$ cat src/rtl/decrypt_round_sequencer.sv
// Iterative block-decryption sequencer: drives an external single-round stage NUM_ROUNDS times per block,
// applying round keys in reverse order. Optional block counter enabled by defining BLOCK_COUNT_EN.
module decrypt_round_sequencer #(
  parameter int NUM_ROUNDS = 8
) (
  input  logic        clk,
  input  logic        reset,
  input  logic        key_wr,
  input  logic [3:0]  key_addr,
  input  logic [15:0] key_data,
  input  logic        in_valid,
  output logic        in_ready,
  input  logic [15:0] in_d0,
  input  logic [15:0] in_d1,
  input  logic [15:0] in_d2,
  input  logic [15:0] in_d3,
  output logic [15:0] st_d0,
  output logic [15:0] st_d1,
  output logic [15:0] st_d2,
  output logic [15:0] st_d3,
  output logic        st_wr,
  output logic [15:0] st_key,
  input  logic [15:0] st_q0,
  input  logic [15:0] st_q1,
  input  logic [15:0] st_q2,
  input  logic [15:0] st_q3,
  output logic        out_valid,
  input  logic        out_ready,
  output logic [15:0] out_d0,
  output logic [15:0] out_d1,
  output logic [15:0] out_d2,
  output logic [15:0] out_d3
`ifdef BLOCK_COUNT_EN
  ,
  output logic [15:0] blk_cnt
`endif
);

  localparam int DATA_W = 16;
  localparam int RND_W  = $clog2(NUM_ROUNDS) + 1;

  typedef enum logic [1:0] {IDLE, ISSUE, WAIT, DONE} state_t;

  state_t             state, state_nxt;
  logic [RND_W-1:0]   rnd;
  logic [DATA_W-1:0]  key_reg [NUM_ROUNDS];
  logic [DATA_W-1:0]  work0, work1, work2, work3;
  logic [DATA_W-1:0]  key_sel;
  logic               load, capture, last_rnd;

  assign last_rnd = (rnd == RND_W'(NUM_ROUNDS - 1));

  always_ff @(posedge clk or posedge reset) begin
    if (reset) state <= IDLE;
    else       state <= state_nxt;
  end

  always_comb begin
    state_nxt = state;
    in_ready  = 1'b0;
    st_wr     = 1'b0;
    out_valid = 1'b0;
    load      = 1'b0;
    capture   = 1'b0;
    case (state)
      IDLE: begin
        in_ready = 1'b1;
        if (in_valid) begin
          load      = 1'b1;
          state_nxt = ISSUE;
        end
      end
      ISSUE: begin
        st_wr     = 1'b1;
        state_nxt = WAIT;
      end
      WAIT: begin
        capture   = 1'b1;
        state_nxt = last_rnd ? DONE : ISSUE;
      end
      DONE: begin
        out_valid = 1'b1;
        if (out_ready) state_nxt = IDLE;
      end
      default: state_nxt = IDLE;
    endcase
  end

  // Work registers, round counter and key file; all cleared by reset so an aborted block leaves no trace.
  always_ff @(posedge clk or posedge reset) begin
    if (reset) begin
      rnd   <= '0;
      work0 <= '0;
      work1 <= '0;
      work2 <= '0;
      work3 <= '0;
      for (int i = 0; i < NUM_ROUNDS; i++) key_reg[i] <= '0;
    end else begin
      if (load) begin
        work0 <= in_d0;
        work1 <= in_d1;
        work2 <= in_d2;
        work3 <= in_d3;
        rnd   <= '0;
      end
      if (capture) begin
        work0 <= st_q0;
        work1 <= st_q1;
        work2 <= st_q2;
        work3 <= st_q3;
        rnd   <= last_rnd ? '0 : rnd + 1'b1;
      end
      // Out-of-range addresses match no entry and are dropped.
      if (key_wr && state == IDLE) begin
        for (int i = 0; i < NUM_ROUNDS; i++)
          if (key_addr == 4'(i)) key_reg[i] <= key_data;
      end
    end
  end

  always_comb begin
    key_sel = '0;
    for (int i = 0; i < NUM_ROUNDS; i++)
      if (NUM_ROUNDS - 1 - i == int'(rnd)) key_sel = key_reg[i];
  end

  assign st_key = st_wr ? key_sel : '0;
  assign st_d0  = st_wr ? work0 : '0;
  assign st_d1  = st_wr ? work1 : '0;
  assign st_d2  = st_wr ? work2 : '0;
  assign st_d3  = st_wr ? work3 : '0;

  assign out_d0 = out_valid ? work0 : '0;
  assign out_d1 = out_valid ? work1 : '0;
  assign out_d2 = out_valid ? work2 : '0;
  assign out_d3 = out_valid ? work3 : '0;

`ifdef BLOCK_COUNT_EN
  logic blk_done;
  assign blk_done = (state == DONE) && out_ready;

  always_ff @(posedge clk or posedge reset) begin
    if (reset)                              blk_cnt <= '0;
    else if (blk_done && blk_cnt != 16'hFFFF) blk_cnt <= blk_cnt + 16'd1;
  end
`endif

endmodule

$ cat config.mk
export PLATFORM = asap7
export DESIGN_NAME = decrypt_round_sequencer
export DESIGN_NICKNAME = d
export VERILOG_FILES = /design/src/rtl/decrypt_round_sequencer.sv
export SDC_FILE = /design/constraint.sdc
export NUM_CORES = 1
export LEC_CHECK = 0
export BUFFER_PORTS_ARGS = -buffer_cell BUFx4_ASAP7_75t_R
export CORE_ASPECT_RATIO = 2
export CORE_MARGIN = 0.5
export CORE_UTILIZATION = 60
export CORNER = TC
export CTS_BUF_LIST = BUFx8_ASAP7_75t_R
export DETAILED_ROUTE_END_ITERATION = 8
export GPL_TIMING_DRIVEN = 0
export PLACE_DENSITY = 0.88
export SLEW_MARGIN = 20
export SYNTH_ARGS = -nofsm -noshare
export SYNTH_HDL_FRONTEND = slang
export SYNTH_SLANG_ARGS = --single-unit
$ cat constraint.sdc
# times in ps, capacitances in fF
create_clock -name clk -period 1440 [get_ports clk]
set_input_delay 288 -clock clk [delete_from_list [all_inputs] [get_ports clk]]
set_output_delay 288 -clock clk [all_outputs]
set_load 0.5 [all_outputs]
$ cat asap7_excerpts/config.mk
# From asap7/config.mk (excerpt)
# A value set with ?= is a default, which the design's own settings replace.
export DONT_USE_CELLS          = *x1p*_ASAP7* *xp*_ASAP7*
export DONT_USE_CELLS          += SDF* ICG*
export IO_PLACER_H             ?= M4
export IO_PLACER_V             ?= M5
export MIN_ROUTING_LAYER       ?= M2
export MIN_CLK_ROUTING_LAYER   ?= M4
export MAX_ROUTING_LAYER       ?= M7
$ cat asap7_excerpts/tech.lef
# From asap7/lef/asap7_tech_1x_201209.lef (excerpt)
LAYER M1
  TYPE ROUTING ;
  DIRECTION VERTICAL ;
  PITCH 0.036 ;
  WIDTH 0.018 ;
END M1
LAYER M2
  TYPE ROUTING ;
  DIRECTION HORIZONTAL ;
  WIDTH 0.018 ;
  PITCH 0.045 0.036 ;
END M2
LAYER M3
  TYPE ROUTING ;
  DIRECTION VERTICAL ;
  PITCH 0.036 ;
  WIDTH 0.018 ;
END M3
LAYER M4
  TYPE ROUTING ;
  DIRECTION HORIZONTAL ;
  PITCH 0.048 ;
  WIDTH 0.024 ;
END M4
LAYER M5
  TYPE ROUTING ;
  DIRECTION VERTICAL ;
  PITCH 0.048 ;
  WIDTH 0.024 ;
END M5
LAYER M6
  TYPE ROUTING ;
  DIRECTION HORIZONTAL ;
  PITCH 0.064 ;
  WIDTH 0.032 ;
END M6
LAYER M7
  TYPE ROUTING ;
  DIRECTION VERTICAL ;
  PITCH 0.064 ;
  WIDTH 0.032 ;
  TYPE ROUTING ;
  DIRECTION VERTICAL ;
END M7
# From asap7/lef/asap7sc7p5t_28_R_1x_220121a.lef (excerpt)
SITE asap7sc7p5t
  CLASS CORE ;
  SIZE 0.054 BY 0.270 ;
END asap7sc7p5t
$ cat asap7_excerpts/setRC.tcl
# From asap7/setRC.tcl (excerpt)
# Resistance in kohm and capacitance in fF, per um of wire. Final timing uses extracted values instead.
set_layer_rc -layer M2 -resistance 4.62311E-02 -capacitance 1.84542E-01
set_layer_rc -layer M3 -resistance 3.63251E-02 -capacitance 1.53955E-01
set_layer_rc -layer M4 -resistance 2.03083E-02 -capacitance 1.89434E-01
set_layer_rc -layer M5 -resistance 1.93005E-02 -capacitance 1.71593E-01
set_layer_rc -layer M6 -resistance 1.18619E-02 -capacitance 1.76146E-01
set_layer_rc -layer M7 -resistance 1.25311E-02 -capacitance 1.47030E-01
set_wire_rc -signal -resistance 3.23151E-02 -capacitance 1.73323E-01
set_wire_rc -clock -resistance 5.13971E-02 -capacitance 1.44549E-01
$ cat asap7_excerpts/cells.lib
/* Excerpt of the cell library that the flow read, with its values unchanged. Cells: for some kinds
   of gate, the type with the most total area after synthesis of run 1. It also covers part of the
   worst setup path after layout of run 1. Some of that path's arcs have their delay table, with
   only the index points near the path's slews and loads. Where several tables fit an arc's edges,
   the slowest sets its delay; tables that set no delay on this path are left out. The other tables
   are samples, cut to their first index points. Units and nominal conditions, the same in each
   file, are given once. Everything else is left out. */
/* asap7/lib/NLDM/asap7sc7p5t_AO_RVT_TT_nldm_211120.lib.gz */
library (asap7sc7p5t_AO_RVT_TT_nldm_211120) {
  delay_model : table_lookup;
  capacitive_load_unit (1,ff);
  leakage_power_unit : "1pW";
  time_unit : "1ps";
  voltage_unit : "1V";
  input_threshold_pct_fall : 50;
  input_threshold_pct_rise : 50;
  nom_temperature : 25;
  nom_voltage : 0.7;
  output_threshold_pct_fall : 50;
  output_threshold_pct_rise : 50;
  slew_lower_threshold_pct_fall : 10;
  slew_lower_threshold_pct_rise : 10;
  slew_upper_threshold_pct_fall : 90;
  slew_upper_threshold_pct_rise : 90;
  operating_conditions (PVT_0P7V_25C) {
    process : 1;
    temperature : 25;
    voltage : 0.7;
  }
  lu_table_template (delay_template_7x7_x1) {
    variable_1 : input_net_transition;
    variable_2 : total_output_net_capacitance;
  }
  power_lut_template (power_template_7x7_x1) {
    variable_1 : input_transition_time;
    variable_2 : total_output_net_capacitance;
  }
  cell (AO22x1_ASAP7_75t_R) {
    area : 0.13122;
    leakage_power () {
      value : 109.675;
    }
    pin (Y) {
      direction : output;
      function : "(A1 * A2) + (B1 * B2)";
      internal_power () {
        related_pin : "B2";
        when : "(!A1 * !A2 * B1)";
        rise_power (power_template_7x7_x1) {
          index_1 ("5, 10, 20");
          index_2 ("0.72, 1.44");
          values ( \
            "0.103749, 0.108001", \
            "0.10092, 0.104738", \
            "0.0961387, 0.0986518" \
          );
        }
      }
    }
    pin (A1) {
      direction : input;
      capacitance : 0.373286;
    }
    pin (A2) {
      direction : input;
      capacitance : 0.408576;
    }
    pin (B1) {
      direction : input;
      capacitance : 0.396932;
    }
    pin (B2) {
      direction : input;
      capacitance : 0.423442;
    }
  }
  cell (AOI221x1_ASAP7_75t_R) {
    area : 0.20412;
    pin (Y) {
      direction : output;
      function : "(!A1 * !B1 * !C) + (!A1 * !B2 * !C) + (!A2 * !B1 * !C) + (!A2 * !B2 * !C)";
      timing () {
        related_pin : "B1";
        timing_sense : negative_unate;
        timing_type : combinational;
        when : "(A1 * !A2 * B2 * !C)";
        cell_fall (delay_template_7x7_x1) {
          index_1 ("10, 20, 40");
          index_2 ("1.44, 2.88");
          values ( \
            "18.8702, 27.2103", \
            "22.0018, 30.4407", \
            "28.3183, 37.066" \
          );
        }
      }
    }
    pin (A1) {
      direction : input;
      capacitance : 0.882277;
    }
    pin (A2) {
      direction : input;
      capacitance : 0.835462;
    }
    pin (B1) {
      direction : input;
      capacitance : 0.88196;
    }
    pin (B2) {
      direction : input;
      capacitance : 0.841105;
    }
    pin (C) {
      direction : input;
      capacitance : 0.869254;
    }
  }
}
/* asap7/lib/NLDM/asap7sc7p5t_INVBUF_RVT_TT_nldm_220122.lib.gz */
library (asap7sc7p5t_INVBUF_RVT_TT_nldm_211120) {
  lu_table_template (delay_template_7x7_x1) {
    variable_1 : input_net_transition;
    variable_2 : total_output_net_capacitance;
  }
  cell (BUFx2_ASAP7_75t_R) {
    area : 0.0729;
    pin (Y) {
      direction : output;
      function : "A";
      timing () {
        related_pin : "A";
        timing_sense : positive_unate;
        timing_type : combinational;
        cell_rise (delay_template_7x7_x1) {
          index_1 ("40, 80, 160");
          index_2 ("5.76, 11.52");
          values ( \
            "37.1229, 48.6769", \
            "44.615, 56.2311", \
            "54.6971, 66.3408" \
          );
        }
      }
    }
    pin (A) {
      direction : input;
      capacitance : 0.534279;
    }
  }
}
/* asap7/lib/NLDM/asap7sc7p5t_OA_RVT_TT_nldm_211120.lib.gz */
library (asap7sc7p5t_OA_RVT_TT_nldm_211120) {
  cell (OA21x2_ASAP7_75t_R) {
    area : 0.10206;
    leakage_power () {
      value : 177.822;
    }
    pin (Y) {
      direction : output;
      function : "(A1 * B) + (A2 * B)";
    }
    pin (A1) {
      direction : input;
      capacitance : 0.554684;
    }
    pin (A2) {
      direction : input;
      capacitance : 0.584891;
    }
    pin (B) {
      direction : input;
      capacitance : 0.572654;
    }
  }
}
/* asap7/lib/NLDM/asap7sc7p5t_SEQ_RVT_TT_nldm_220123.lib */
library (asap7sc7p5t_SEQ_RVT_TT_nldm_220123) {
  power_lut_template (passive_power_template_7x1) {
    variable_1 : input_transition_time;
  }
  cell (DFFASRHQNx1_ASAP7_75t_R) {
    area : 0.37908;
    leakage_power () {
      value : 288.555;
    }
    pin (QN) {
      direction : output;
      function : "IQN";
    }
    pin (CLK) {
      direction : input;
      capacitance : 0.462899;
      internal_power () {
        when : "(!D * !RESETN * !SETN * !QN)";
        rise_power (passive_power_template_7x1) {
          index_1 ("5, 10");
          values ( \
            "0.267014, 0.264108" \
          );
        }
      }
    }
    pin (D) {
      direction : input;
      capacitance : 0.561679;
    }
    pin (RESETN) {
      direction : input;
      capacitance : 0.73979;
    }
    pin (SETN) {
      direction : input;
      capacitance : 1.07945;
    }
    ff (IQN,IQNN) {
      clear : "!SETN";
      clocked_on : "CLK";
      next_state : "!D";
      preset : "!RESETN";
    }
  }
}
/* asap7/lib/NLDM/asap7sc7p5t_SIMPLE_RVT_TT_nldm_211120.lib.gz */
library (asap7sc7p5t_SIMPLE_RVT_TT_nldm_211120) {
  lu_table_template (delay_template_7x7_x1) {
    variable_1 : input_net_transition;
    variable_2 : total_output_net_capacitance;
  }
  cell (AND4x1_ASAP7_75t_R) {
    area : 0.10206;
    pin (Y) {
      direction : output;
      function : "(A * B * C * D)";
      timing () {
        related_pin : "C";
        timing_sense : positive_unate;
        timing_type : combinational;
        cell_rise (delay_template_7x7_x1) {
          index_1 ("5, 10");
          index_2 ("1.44, 2.88, 5.76");
          values ( \
            "33.2844, 40.2622, 52.5366", \
            "34.2981, 41.2794, 53.57" \
          );
        }
      }
    }
    pin (A) {
      direction : input;
      capacitance : 0.59462;
    }
    pin (B) {
      direction : input;
      capacitance : 0.552521;
    }
    pin (C) {
      direction : input;
      capacitance : 0.549304;
    }
    pin (D) {
      direction : input;
      capacitance : 0.567779;
    }
  }
  cell (NAND3x1_ASAP7_75t_R) {
    area : 0.16038;
    pin (Y) {
      direction : output;
      function : "(!A) + (!B) + (!C)";
      timing () {
        related_pin : "C";
        timing_sense : negative_unate;
        timing_type : combinational;
        cell_rise (delay_template_7x7_x1) {
          index_1 ("20, 40, 80, 160");
          index_2 ("2.88, 5.76");
          values ( \
            "28.6298, 40.2917", \
            "36.1532, 47.869", \
            "49.5741, 63.0494", \
            "69.02, 86.9376" \
          );
        }
      }
    }
    pin (A) {
      direction : input;
      capacitance : 1.29358;
    }
    pin (B) {
      direction : input;
      capacitance : 1.26033;
    }
    pin (C) {
      direction : input;
      capacitance : 1.208;
    }
  }
  cell (OR3x1_ASAP7_75t_R) {
    area : 0.08748;
    pin (Y) {
      direction : output;
      function : "(A) + (B) + (C)";
      timing () {
        related_pin : "C";
        timing_sense : positive_unate;
        timing_type : combinational;
        cell_rise (delay_template_7x7_x1) {
          index_1 ("20, 40, 80");
          index_2 ("0.72, 1.44, 2.88");
          values ( \
            "19.1532, 22.2542, 28.1275", \
            "23.645, 26.787, 32.7036", \
            "29.68, 32.863, 38.6719" \
          );
        }
      }
    }
    pin (A) {
      direction : input;
      capacitance : 0.591509;
    }
    pin (B) {
      direction : input;
      capacitance : 0.553062;
    }
    pin (C) {
      direction : input;
      capacitance : 0.553348;
    }
  }
}
After elaboration in Yosys (flattened, before gate mapping)
Index checks and enable logic that the tools add are counted.
{"block": "totals", "latch_bits": 0, "inputBits": 153, "out_inout_bits": 147, "rom_bits": 0, "wordCells": 87, "regBits": 198, "mem_bits_rw": 0, "mem_count": 0}
{"block": "classes", "n_mux": 38, "n_eq_ne": 20, "n_reduce_logical": 14, "shift": 0, "bitwise": 0, "order_cmp": 0, "div_mod_pow": 0, "n_addsub": 1, "mul": 0}
{"op": "$mux 16", "n": 25}
{"op": "$eq 4x3->1 const B", "n": 5}
{"op": "$reduce_and 2->1", "n": 9}
{"op": "$eq 4x4->1 const A", "n": 4}
{"op": "$mux 4", "n": 3}
{"op": "$eq 3x4->1 const A", "n": 2}
{"op": "$eq 4x2->1 const B", "n": 2}
{"op": "$logic_not 4->1", "n": 2}
{"op": "$pmux 2 s4", "n": 1}
{"op": "$mux 1", "n": 6}
{"op": "$mux 2", "n": 3}
{"op": "$add 4x1->4 const B", "n": 1}
{"op": "$eq 2x2->1 const B", "n": 2}
{"op": "$eq 2x4->1 const A", "n": 1}
{"op": "$eq 4x1->1 const B", "n": 1}
{"op": "$ne 2x2->1 const B", "n": 2}
{"op": "$eq 2x1->1 const B", "n": 1}
{"op": "$logic_not 2->1", "n": 1}
{"op": "$reduce_bool 2->1", "n": 1}
{"op": "$logic_and 1x1->1", "n": 1}

Depth between registers and ports, before layout
Gate-level depths: netlist of run 1.
{"block": "depth", "ltp_word": 10, "mapped_depth": 7, "mapped_depth_nobuf": 4}

Least setup slack after synthesis of run 1
OpenSTA, ideal clock, no wires.
{"block": "synth_timing", "path_kind": "register to output", "start": "register rnd[2]", "end": "output st_key[8]", "arrival_time_ps": 247.9, "required_ps": 1152.0, "setup_slack_ps": 904.1, "path_stages_with_launch": 6, "n_path_buf": 2, "cell_sequence": "DFFASRHQNx1 -> BUFx3 -> BUFx2 -> OA211x2 -> OR4x1 -> OA21x2"}
{"block": "synth_between", "elab_chain_cells": 10, "word_cells_on_any_way": 17, "classes_between": "eq/ne: 7; mux: 9; reduce/logical: 1"}
{"item": "from (decl)", "line": "45", "rtl": "logic [RND_W-1:0] rnd;"}
{"item": "from (signal assigned)", "line": "111", "rtl": "rnd <= last_rnd ? '0 : rnd + 1'b1;"}
{"item": "$eq 4x4->1", "line": "124", "rtl": "if (NUM_ROUNDS - 1 - i == int'(rnd)) key_sel = key_reg[i];"}
{"item": "$mux 16 (7 in series)", "line": "124"}
{"item": "$mux 16 *", "line": "124"}
{"item": "$mux 16 *", "line": "127", "rtl": "assign st_key = st_wr ? key_sel : '0;"}
{"item": "to (decl)", "line": "22", "rtl": "output logic [15:0] st_key,"}
Mark *: on every way between the ends. The rest lies on a longest branch, timed or not.

Final worst setup path of run 1
{"block": "layout_timing", "start": "register rnd[2]", "end": "output st_key[4]"}
Same word-level chain as after synthesis.

Use of the excerpt's cells after synthesis of run 1
{"cell_type": "DFFASRHQNx1", "n": 198, "area_um2": 75.058}
{"cell_type": "AO22x1", "n": 120, "area_um2": 15.746}
{"cell_type": "OA21x2", "n": 131, "area_um2": 13.370}
{"cell_type": "BUFx2", "n": 97, "area_um2": 7.071}
{"cell_type": "OR3x1", "n": 62, "area_um2": 5.424}
{"cell_type": "AND4x1", "n": 33, "area_um2": 3.368}
{"cell_type": "AOI221x1", "n": 15, "area_um2": 3.062}
{"cell_type": "NAND3x1", "n": 2, "area_um2": 0.321}
{"cell_type": "other types (24)", "n": 587, "area_um2": 48.712}
{"cell_type": "all cells", "n": 1245, "area_um2": 172.131}

Slew, load and delay along the final worst setup path of run 1
With extracted wires. A load is pins plus wire; the timer also models wire resistance, so a delay can differ from the table's value at that load.
{"block": "layout_path_start", "path_kind": "register to output", "launch_clk_at_ps": 67.2}
{"cell_type": "DFFASRHQNx1", "arc": "CLK -> QN", "edge_in_out": "rise -> fall", "wire_delay_in_ps": 0.0, "in_slew_ps": 20.3, "load_fF": 7.12, "cell_delay_ps": 90.3}
{"cell_type": "NAND3x1", "arc": "C -> Y", "edge_in_out": "fall -> rise", "wire_delay_in_ps": 1.3, "in_slew_ps": 68.0, "load_fF": 5.40, "cell_delay_ps": 56.6}
{"cell_type": "BUFx2", "arc": "A -> Y", "edge_in_out": "rise -> rise", "wire_delay_in_ps": 0.4, "in_slew_ps": 69.1, "load_fF": 8.23, "cell_delay_ps": 47.1}
{"cell_type": "OR3x1", "arc": "C -> Y", "edge_in_out": "rise -> rise", "wire_delay_in_ps": 0.6, "in_slew_ps": 42.3, "load_fF": 0.65, "cell_delay_ps": 23.7}
{"cell_type": "AND4x1", "arc": "C -> Y", "edge_in_out": "rise -> rise", "wire_delay_in_ps": 0.0, "in_slew_ps": 9.9, "load_fF": 1.54, "cell_delay_ps": 34.7}
{"cell_type": "AOI221x1", "arc": "B1 -> Y", "edge_in_out": "rise -> fall", "wire_delay_in_ps": 0.2, "in_slew_ps": 21.9, "load_fF": 1.84, "cell_delay_ps": 24.8}
{"cell_type": "BUFx4", "arc": "A -> Y", "edge_in_out": "fall -> fall", "wire_delay_in_ps": 0.4, "in_slew_ps": 41.6, "load_fF": 0.63, "cell_delay_ps": 36.6}
{"block": "layout_capture", "arrival_time_ps": 383.9, "required_ps": 1152.0, "setup_slack_ps": 768.1}

==> impl_metrics.json, run 1 <==
{
  "status": "completed",
  "grt_pass1_wl_mm": 7.34,
  "max-cap-violations": 0,
  "p_int_w": 0.000616,
  "hold_viol": 0,
  "fmaxAchievable_mhz": 1490,
  "layout_min_cycle_time_ps": 672,
  "rsz0062_at_grt": "false",
  "io_buffers": 299,
  "crit_path_end_kind": "primary output",
  "slowest_stage": "DFFASRHQNx1",
  "drt_wl_total_mm": 4.95,
  "cp_num_cells": 6,
  "period_share": 0.467,
  "r2r-end": "key_reg[17]",
  "seq_area_sq_um": 75.1,
  "yosysMostFrequentCell": "DFFASRHQNx1",
  "crit_family": "simple AND/OR/NAND/NOR gates",
  "power_w": 0.000976,
  "p_comb_frac": 0.556,
  "row_count": 88,
  "drv_slew": 0,
  "critPathLaunch": "rnd[2]",
  "slowest_delay_ps": 90,
  "required_ps": 1152,
  "syn_area_sq_um": 172,
  "fill_cells": 1492,
  "grt_pass1_vias": 13663,
  "start_util": 0.607,
  "largest_reg_flops": 128,
  "clk_pin_slew_ps": 20,
  "grt_max_degree": 51,
  "grt_util_all_layers": 0.186,
  "clock_latency_ps": 68,
  "drtPass1Iterations": 4,
  "fin_tns_setup_ps": 0,
  "clock_skew_ps": 5.31,
  "grt_overflow": 0,
  "wl_per_cell_um": 2.54,
  "die_x_um": 13.0,
  "crit_path_start_kind": "flip-flop",
  "ioPinCount": 300,
  "synth-main-ff-cell": "DFFASRHQNx1",
  "avgSynthCellArea_sq_um": 0.138,
  "fin_area_sq_um": 223,
  "cts.sinks": 198,
  "hold_ws_ps": 65.2,
  "cp.arrival_ps": 384,
  "worst-path-max-fanout": 10,
  "clock_tree.root_cell": "BUFx8",
  "synth_xor_area_frac": 0,
  "netSwitchingPower_w": 0.000360,
  "drive_above_1_share": 0.378,
  "gp_congestion": 0.627,
  "synth_top_area_frac": 0.436,
  "placed_area_sq_um": 218,
  "reg2reg_depth": 5,
  "cts_tree": "built",
  "synthSimpleGateAreaFrac": 0.222,
  "dp_hpwl_mm": 4.00,
  "synth_comb_area_leader": "compound AO/OA/AOI/OAI gates",
  "p_leak_nw": 176,
  "yosys_warnings": 1,
  "cts_setup_buffers": 0,
  "reg2reg_slack_ps": 1150,
  "clock_power_share": 0.109,
  "synth-seq-area-share": 0.436,
  "setup_violations": 0,
  "antenna_cells": 0,
  "core-area_sq_um": 284,
  "critical_path_class": "reg -> out",
  "ir_drop_mv": 1.21,
  "power_frac_seq": 0.335,
  "worst-path-buf-inv": 2,
  "synth_cells": 1245,
  "area_growth_pct": 29.3,
  "endpoint": "st_key[4]",
  "path_cells": "NAND3x1 > BUFx2 > OR3x1 > AND4x1 > AOI221x1 > BUFx4",
  "synth_fa_ha_area_frac": 0,
  "synth.top_cells.by_area": "DFFASRHQNx1 44%, AO22x1 9.1%, OA21x2 7.8%, AO21x1 4.8%, BUFx2 4.1%",
  "drc_errors": 0,
  "slew_headroom": 0.712,
  "cts_resized": 0,
  "cts_max_level": 4,
  "synth_cell_types": 32,
  "fin_util": 0.785,
  "die_h_um": 25.0,
  "die_area_sq_um": 324,
  "synth_seq_cells": 198,
  "timing.rr.start": "state[0]",
  "synth_compound_area_frac": 0.248,
  "async_flop_share": 1.00,
  "hold_path_class": "reg -> reg",
  "via_per_inst": 7.58,
  "power_density_nw_per_um2": 4390,
  "vias": 14811,
  "synth_common_cells": "198 x DFFASRHQNx1, 140 x INVx1, 131 x OA21x2, 120 x AO22x1, 97 x BUFx2",
  "clock_path_buffers": 2,
  "p_sw_frac": 0.369,
  "finalNetCount": 1917,
  "cts-hold-fix-buffers": 0,
  "yosysTopAreaCell": "DFFASRHQNx1",
  "tightest_slew_ps": 92.1,
  "multi_input_area_sq_um": 80.9,
  "initialDrtViolationCount": 228,
  "postRouteAntennaNets": 0,
  "cts_buffers": 17
}
[kinds of logic after synthesis]
| kind of cell | after synthesis |
|---|---|
| other | 1 |
| AO/OA/AOI/OAI | 376 |
| AND/OR/NAND/NOR | 404 |
| flip-flops | 198 |
| buffers and inverters | 266 |
[cells in the final DEF (no fill, tap or decap), types with 2 or more instances in the layout]
| cell type | n |
|---|---|
| BUFx4 | 299 |
| DFFASRHQNx1 | 198 |
| TIEHIx1 | 198 |
| INVx1 | 140 |
| OA21x2 | 131 |
| AO22x1 | 120 |
| BUFx2 | 97 |
| AO21x1 | 95 |
| NAND2x1 | 72 |
| AND2x2 | 65 |
| OR3x1 | 62 |
| AND3x1 | 62 |
| OR4x1 | 51 |
| OR5x1 | 35 |
| AND4x1 | 33 |
| BUFx3 | 22 |
| BUFx8 | 19 |
| AOI221x1 | 15 |
| NOR2x1 | 9 |
| BUFx6f | 7 |
| OR2x2 | 6 |
| INVx4 | 6 |
| AOI22x1 | 5 |
| OAI22x1 | 4 |
| INVx2 | 4 |
| BUFx24 | 4 |
| NAND2x2 | 2 |
| NOR2x2 | 2 |
| OAI21x1 | 2 |
| NAND3x1 | 2 |
| INVx5 | 2 |
[layout make-up]
class | instances | area share
clock inverters | 13 | 0.00446
multi-input cells | 780 | 0.364
flip-flops and latches | 198 | 0.337
clock buffers | 19 | 0.0149
tie cells | 198 | 0.0389
plain buffers | 126 | 0.0450
repair buffers | 303 | 0.145
well taps | 176 | 0.0231
inverters | 140 | 0.0277
[per-stage QoR]
step           instances  setup WS [ps]
4_1_cts             1953            774
6_report            1953            768
2_1_floorplan       1442            610
3_3_place_gp        1917            436
3_5_place_dp        1921            852
5_1_grt             1953            756
[power groups by stage]
| stage | clock, W | combinational [W] | sequential, W |
|---|---|---|---|
| after floorplan | 0 | 0.000385 | 0.000325 |
| after global placement | 0 | 0.000524 | 0.000331 |
| after detailed placement | 0 | 0.000534 | 0.000330 |
| after CTS | 0.000106 | 0.000536 | 0.000326 |
| after global routing | 0.000111 | 0.000561 | 0.000330 |
| final | 0.000106 | 0.000543 | 0.000327 |
[metal layers]
layer / GRT usage / up-vias / routed length (um)
M7: 0.00345 / - / 8
M6: 0.000206 / 4 / 0
M5: 0.0781 / 7 / 302
M4: 0.0448 / 292 / 681
M3: 0.431 / 1444 / 2740
M2: 0.345 / 7800 / 1220
M1: - / 5264 / -
[worst min-delay path by stage]
stage,depth (start not counted),slack [ps],to,startpoint
after global placement,1,64,work2[15],work2[15]
after CTS,1,64,work2[15],work2[15]
after floorplan,1,62,work0[15],work0[15]
after detailed placement,1,64,work0[15],work0[15]
after global routing,1,67,work3[15],work3[15]
final,1,65,work2[15],work2[15]
Note: power is estimated with default switching activity, not from simulation.
==> run 2, diff against run 1 <==
ABC_AREA = 1   (was default)
CORE_UTILIZATION = 51   (was 60)
PLACE_DENSITY = 0.8   (was 0.88)
clock period = 590 ps   (was 1440 ps; I/O delays follow)
==> run 2 against run 1 <==
Effect of this change: clock power increased to 2.8 times the previous value; largest cell class unchanged; synthesized cell count decreased by 4.9%; combinational power increased by 120%; sequential cell count unchanged; count of clock-buffer cells in the layout decreased by 1; final cell count decreased by 3.3%; first-iteration DRC count decreased by 16%; critical path depth increased by 2.
==> impl_metrics.json, run 2 <==
{
  "syn_area_sq_um": 171,
  "pre_cts_slack_ps": 170,
  "grt_pass1_vias": 12181,
  "yosysTopAreaCell": "DFFASRHQNx1",
  "power_frac_seq": 0.358,
  "area_growth_pct": 29.7,
  "final_cell_mix": "283 x BUFx4, 198 x DFFASRHQNx1, 198 x TIEHIx1",
  "status": "completed",
  "layout_min_cycle_time_ps": 497,
  "synth.top_cells.by_area": "DFFASRHQNx1 44%, OAI21x1 11%, NAND2x1 6.8%, OA21x2 4.8%, AO21x1 4.3%",
  "hold_viol": 0,
  "slew_headroom": 0.519,
  "vias": 12903,
  "drive_above_1_share": 0.376,
  "max-cap-violations": 0,
  "p_comb_frac": 0.514,
  "die_area_sq_um": 375,
  "synth_common_cells": "198 x DFFASRHQNx1, 160 x OAI21x1, 133 x NAND2x1, 108 x INVx1, 83 x AO21x1",
  "postRouteAntennaNets": 0,
  "p_int_w": 0.00142,
  "grt_pass1_wl_mm": 6.58,
  "start_util": 0.518,
  "crit_family": "simple AND/OR/NAND/NOR gates",
  "timing.rr.start": "state[0]",
  "fill_cells": 1780,
  "async_flop_share": 1.00,
  "worst-path-max-fanout": 10,
  "drt-m2-wl_mm": 1.25,
  "grt_max_degree": 88,
  "min_to": "key_reg[2]",
  "hold_depth": 1,
  "power_density_nw_per_um2": 10300,
  "initialDrtViolationCount": 192,
  "required_ps": 472,
  "hold_path_class": "reg -> reg",
  "wl_m3_mm": 2.46,
  "final_common_cell": "BUFx4",
  "synth-main-ff-cell": "DFFASRHQNx1",
  "p_sw_frac": 0.381,
  "clock_skew_ps": 4.81,
  "cp_common_cell": "NOR2x1",
  "synth_cell_types": 32,
  "fin_tns_setup_ps": 0,
  "yosys_warnings": 1,
  "cp.arrival_ps": 379,
  "cts_tree": "built",
  "die_h_um": 26.9,
  "reg2reg_depth": 7,
  "drv_slew": 0,
  "drc_errors": 0,
  "cts_max_level": 4,
  "wl_per_cell_um": 2.29,
  "reg2reg_slack_ps": 318,
  "yosysMostFrequentCell": "DFFASRHQNx1",
  "fin_util": 0.672,
  "setup_slack_ps": 92.7,
  "synth_cells": 1184,
  "path_cells": "INVx1 > NOR2x1 > NAND2x1 > BUFx3 > NOR2x1 > NOR3x1 > AOI21x1 > BUFx4",
  "crit_path_start_kind": "flip-flop",
  "clock_latency_ps": 66,
  "io_buffers": 283,
  "clock_tree.root_cell": "BUFx8",
  "netSwitchingPower_w": 0.000871,
  "rsz0062_at_grt": "false",
  "synth-seq-area-share": 0.439,
  "cts-hold-fix-buffers": 0,
  "cts_buffers": 17,
  "core-area_sq_um": 330,
  "drt_wl_total_mm": 4.33,
  "synth_seq_cells": 198,
  "cts_setup_buffers": 0,
  "die_x_um": 13.9,
  "p_leak_nw": 181,
  "setup_violations": 0,
  "drtPass1Iterations": 4,
  "ioPinCount": 300,
  "antenna_cells": 0,
  "clk_pin_slew_ps": 23,
  "dr_wl_m4_um": 431,
  "hp-start": "key_reg[2]",
  "finalNetCount": 1838,
  "grt_overflow": 0,
  "via_per_inst": 6.83,
  "slowest_delay_ps": 83,
  "cts_resized": 0,
  "clock_power_share": 0.128,
  "worst-path-buf-inv": 3,
  "clock_path_buffers": 2,
  "grt_util_all_layers": 0.141,
  "row_count": 95,
  "finalNonFillerCells": 1888,
  "ir_drop_mv": 2.74,
  "critical_path_class": "reg -> out",
  "gp_congestion": 0.616,
  "fmaxAchievable_mhz": 2010,
  "synth_top_area_frac": 0.439,
  "crit_path_end_kind": "primary output",
  "dp_hpwl_mm": 3.55,
  "r2r-end": "key_reg[53]",
  "tightest_slew_ps": 154,
  "period_share": 0.843,
  "largest_reg_flops": 128,
  "dp.cells": 1856,
  "slowest_stage": "DFFASRHQNx1",
  "cts.sinks": 198,
  "avgSynthCellArea_sq_um": 0.144
}
==> run 2: cell types whose count changed after synthesis, moves of 16 or more <==
cell     delta
NAND2x1    +61
OR4x1      -51
AO22x1     -96
BUFx2      -28
OR3x1      -60
OR5x1      -35
OAI22x1    +16
AND4x1     -33
BUFx4f     +18
OA21x2     -51
OAI21x1   +158
AO22x2     +40
INVx1      -32
==> run 2: worst max path at each step <==
stage	from	endpoint	depth (start not counted)
2_1_floorplan	reset	key_reg[0]	1
3_3_place_gp	reset	work2[4]	2
3_5_place_dp	rnd[1]	st_key[13]	8
4_1_cts	rnd[1]	st_key[7]	8
5_1_grt	rnd[1]	st_key[9]	8
6_report	rnd[1]	st_key[13]	8
==> run 2: kinds of logic after synthesis <==
group,after synthesis,synth area share
flip-flops,198,0.439
other,1,0.000256
AO/OA/AOI/OAI,425,0.282
buffers and inverters,223,0.0872
XOR/XNOR,1,0.000939
AND/OR/NAND/NOR,336,0.191
==> run 2: worst reg2reg max path, stage by stage (launching register included) <==
cell and delay (ps):
DFFASRHQNx1 57, BUFx3 29, AND3x1 39, AND3x4 37
AND2x4 27, BUFx4f 30, NAND2x1 22, OAI21x1 10
==> run 2: cell type report <==
type,count,area [sq um],share of cell area
repair buffers,285,29.8,0.134
flip-flops and latches,198,75.1,0.339
tie cells,198,8.66,0.0391
multi-input cells,762,80.8,0.365
clock inverters,14,3.53,0.0159
well taps,190,5.54,0.0250
plain buffers,112,9.96,0.0450
clock buffers,18,3.15,0.0142
inverters,111,5.04,0.0228
==> run 2: per-stage QoR <==
step / power, W / hold WS (ps) / cell area (sq um)
2_1_floorplan: 0.00168 / 53.9 / 179
3_3_place_gp: 0.00198 / 55.4 / 214
3_5_place_dp: 0.00200 / 56.4 / 215
4_1_cts: 0.00229 / 55.8 / 221
5_1_grt: 0.00236 / 56.4 / 221
6_report: 0.00229 / 55.4 / 221
==> run 2: routing by layer <==
| metal | vias to the layer above | GRT usage | part of all wire |
|---|---|---|---|
| M7 | - | 0 | 0 |
| M6 | 0 | 0 | 0 |
| M5 | 0 | 0.0461 | 0.043 |
| M4 | 151 | 0.0344 | 0.10 |
| M3 | 839 | 0.332 | 0.57 |
| M2 | 7159 | 0.268 | 0.29 |
| M1 | 4754 | - | - |
==> run 2: power groups by stage <==
| stage | Clock (W) | Sequential [W] | Combinational (W) |
|---|---|---|---|
| floorplan | 0 | 0.000815 | 0.000863 |
| global placement | 0 | 0.000828 | 0.00116 |
| detailed placement | 0 | 0.000832 | 0.00117 |
| CTS | 0.000295 | 0.000818 | 0.00118 |
| global route | 0.000305 | 0.000828 | 0.00123 |
| finish | 0.000293 | 0.000818 | 0.00118 |
==> run 3, diff against run 2 <==
ABC_AREA = 0   (was 1)
clock period = 431 ps   (was 590 ps; I/O delays follow)
==> run 3 against run 2 <==
Effect of this change: clock power is 28% higher; power increased by 47%; sequential cell count unchanged; global-route usage increased by 1.9 points; sequential share of layout area down 0.95 points; critical path type unchanged; critical endpoint is now st_key[3]; largest power group unchanged; highest routed layer is now M6.
==> impl_metrics.json, run 3 (same netlist as run 1, synthesis figures left out) <==
{
  "drc_errors": 0,
  "grt_max_degree": 87,
  "initialDrtViolationCount": 469,
  "drt_wl_total_mm": 5.06,
  "hold_ws_ps": 29.7,
  "row_count": 96,
  "dp_hpwl_mm": 3.84,
  "drv_slew": 0,
  "start_util": 0.515,
  "setup_violations": 0,
  "fin_area_sq_um": 228,
  "clock_skew_ps": 5.48,
  "cp.arrival_ps": 342,
  "fill_cells": 1664,
  "timing.rr.start": "state[0]",
  "r2r-end": "key_reg[88]",
  "p_leak_nw": 186,
  "core-area_sq_um": 335,
  "hold_path_class": "in -> async",
  "crit_path_end_kind": "primary output",
  "slowest_stage": "DFFASRHQNx1",
  "gp_congestion": 0.617,
  "postRouteAntennaNets": 0,
  "grt_util_all_layers": 0.160,
  "crit_path_start_kind": "flip-flop",
  "area_growth_pct": 32.4,
  "setup_slack_ps": 2.44,
  "cts_max_level": 4,
  "path_cells": "BUFx3 > OR2x6 > BUFx6f > BUFx6f > OR4x1 > AND4x1 > AOI221x1 > BUFx4f",
  "clock_latency_ps": 68,
  "required_ps": 345,
  "endpoint": "st_key[3]",
  "placed_area_sq_um": 218,
  "worst-path-max-fanout": 5,
  "die_area_sq_um": 377,
  "final_cell_mix": "286 x BUFx4, 198 x DFFASRHQNx1, 198 x TIEHIx1",
  "grt_overflow": 0,
  "period_share": 0.994,
  "hold_viol": 0,
  "die_x_um": 14.0,
  "clock_path_buffers": 2,
  "rsz0062_at_grt": "true",
  "slowest_delay_ps": 68,
  "finalNetCount": 1933,
  "drive_above_1_share": 0.386,
  "max-cap-violations": 0,
  "wl_per_cell_um": 2.55,
  "grt_pass1_wl_mm": 7.56,
  "clk_pin_slew_ps": 21,
  "antenna_cells": 0,
  "via_per_inst": 7.62,
  "power_density_nw_per_um2": 14700,
  "pre_cts_slack_ps": 37.5,
  "layout_min_cycle_time_ps": 429,
  "tightest_slew_ps": 150,
  "drtPass1Iterations": 4,
  "status": "completed",
  "grt_pass1_vias": 13809,
  "vias": 15132,
  "cts_buffers": 17,
  "ir_drop_mv": 4.20,
  "io_buffers": 299,
  "slew_headroom": 0.530,
  "cts_tree": "built",
  "cts.sinks": 198,
  "ioPinCount": 300,
  "fmaxAchievable_mhz": 2330,
  "die_h_um": 27.0,
  "clock_tree.root_cell": "BUFx8",
  "largest_reg_flops": 128,
  "cp_common_cell": "BUFx6f",
  "final_common_cell": "BUFx4",
  "critPathLaunch": "rnd[1]",
  "reg2reg_depth": 6,
  "critical_path_class": "reg -> out",
  "reg2reg_slack_ps": 147,
  "cts-hold-fix-buffers": 0
}
-- run 3: changes by cell type in the layout (fill, tap and decap cells not counted), sizes merged, moves of 16 or more --
cell and change:
OAI21 -158, NAND2 -62, OR3 +60, AO22 +56
OR4 +52, OA21 +51, BUF +47, OR5 +35
INV +34, AND4 +33, OAI22 -16
-- run 3: how the worst min path moves through the flow --
| stage | cells after the start | slack (ps) | endpoint | from |
|---|---|---|---|---|
| floorplan | 1 | 62 | work0[15] | work0[15] |
| global placement | 1 | 66 | work1[15] | work1[15] |
| detailed placement | 1 | 65 | work2[15] | work2[15] |
| CTS | 2 | 32 | state[0] | out_ready |
| global route | 2 | 29 | work1[11] | reset |
| finish | 2 | 30 | work1[10] | reset |
-- run 3: routing by layer --
layer | track usage | vias up | wire (um)
M1 | - | 5297 | -
M2 | 0.360 | 8097 | 1530
M3 | 0.329 | 1557 | 2520
M4 | 0.0634 | 177 | 854
M5 | 0.0355 | 4 | 149
M6 | 0 | 0 | 2
M7 | 0 | - | 0
-- run 3: area by class of cell --
cell class / instances / area, sq um / share of cell area
sequential: 198 / 75.1 / 0.329
buffer: 122 / 11.5 / 0.0504
timing repair buffer: 322 / 34.0 / 0.149
multi-input combinational: 781 / 81.4 / 0.357
clock buffer: 18 / 3.15 / 0.0138
tie: 198 / 8.66 / 0.0380
inverter: 140 / 6.31 / 0.0277
tap: 192 / 5.60 / 0.0246
clock inverter: 14 / 2.23 / 0.00979
-- run 3: critical path, delay by kind of cell, from the launching register on --
kind,cells,cell delay (ps)
compound gates,1,22
flops,1,68
simple gates,3,88
buf+inv,4,93
-- run 3: power breakdown --
| group | internal (W) | leakage [nW] | switching [W] |
|---|---|---|---|
| logic | 0.00101 | 145 | 0.000881 |
| registers | 0.000938 | 35.8 | 0.000156 |
| clock network | 0.000162 | 6.07 | 0.000214 |
| total | 0.00211 | 186 | 0.00125 |
-- run 3: metrics by stage --
stage	cells	utilization	total power (W)	TNS (ps)
6_report	1985	0.681	0.00336	0
5_1_grt	1985	0.681	0.00345	-6.18
4_1_cts	1972	0.672	0.00328	-1.25
3_5_place_dp	1935	0.651	0.00289	0
3_3_place_gp	1933	0.648	0.00286	-4062
2_1_floorplan	1442	-	0.00237	0
-- run 3: repair_timing --
action	4_1_cts	5_1_grt
setup endpoints to repair	66	44
gates resized for setup	39	54
pin swaps	1	34
cloned	1	2
setup buffers	4	15
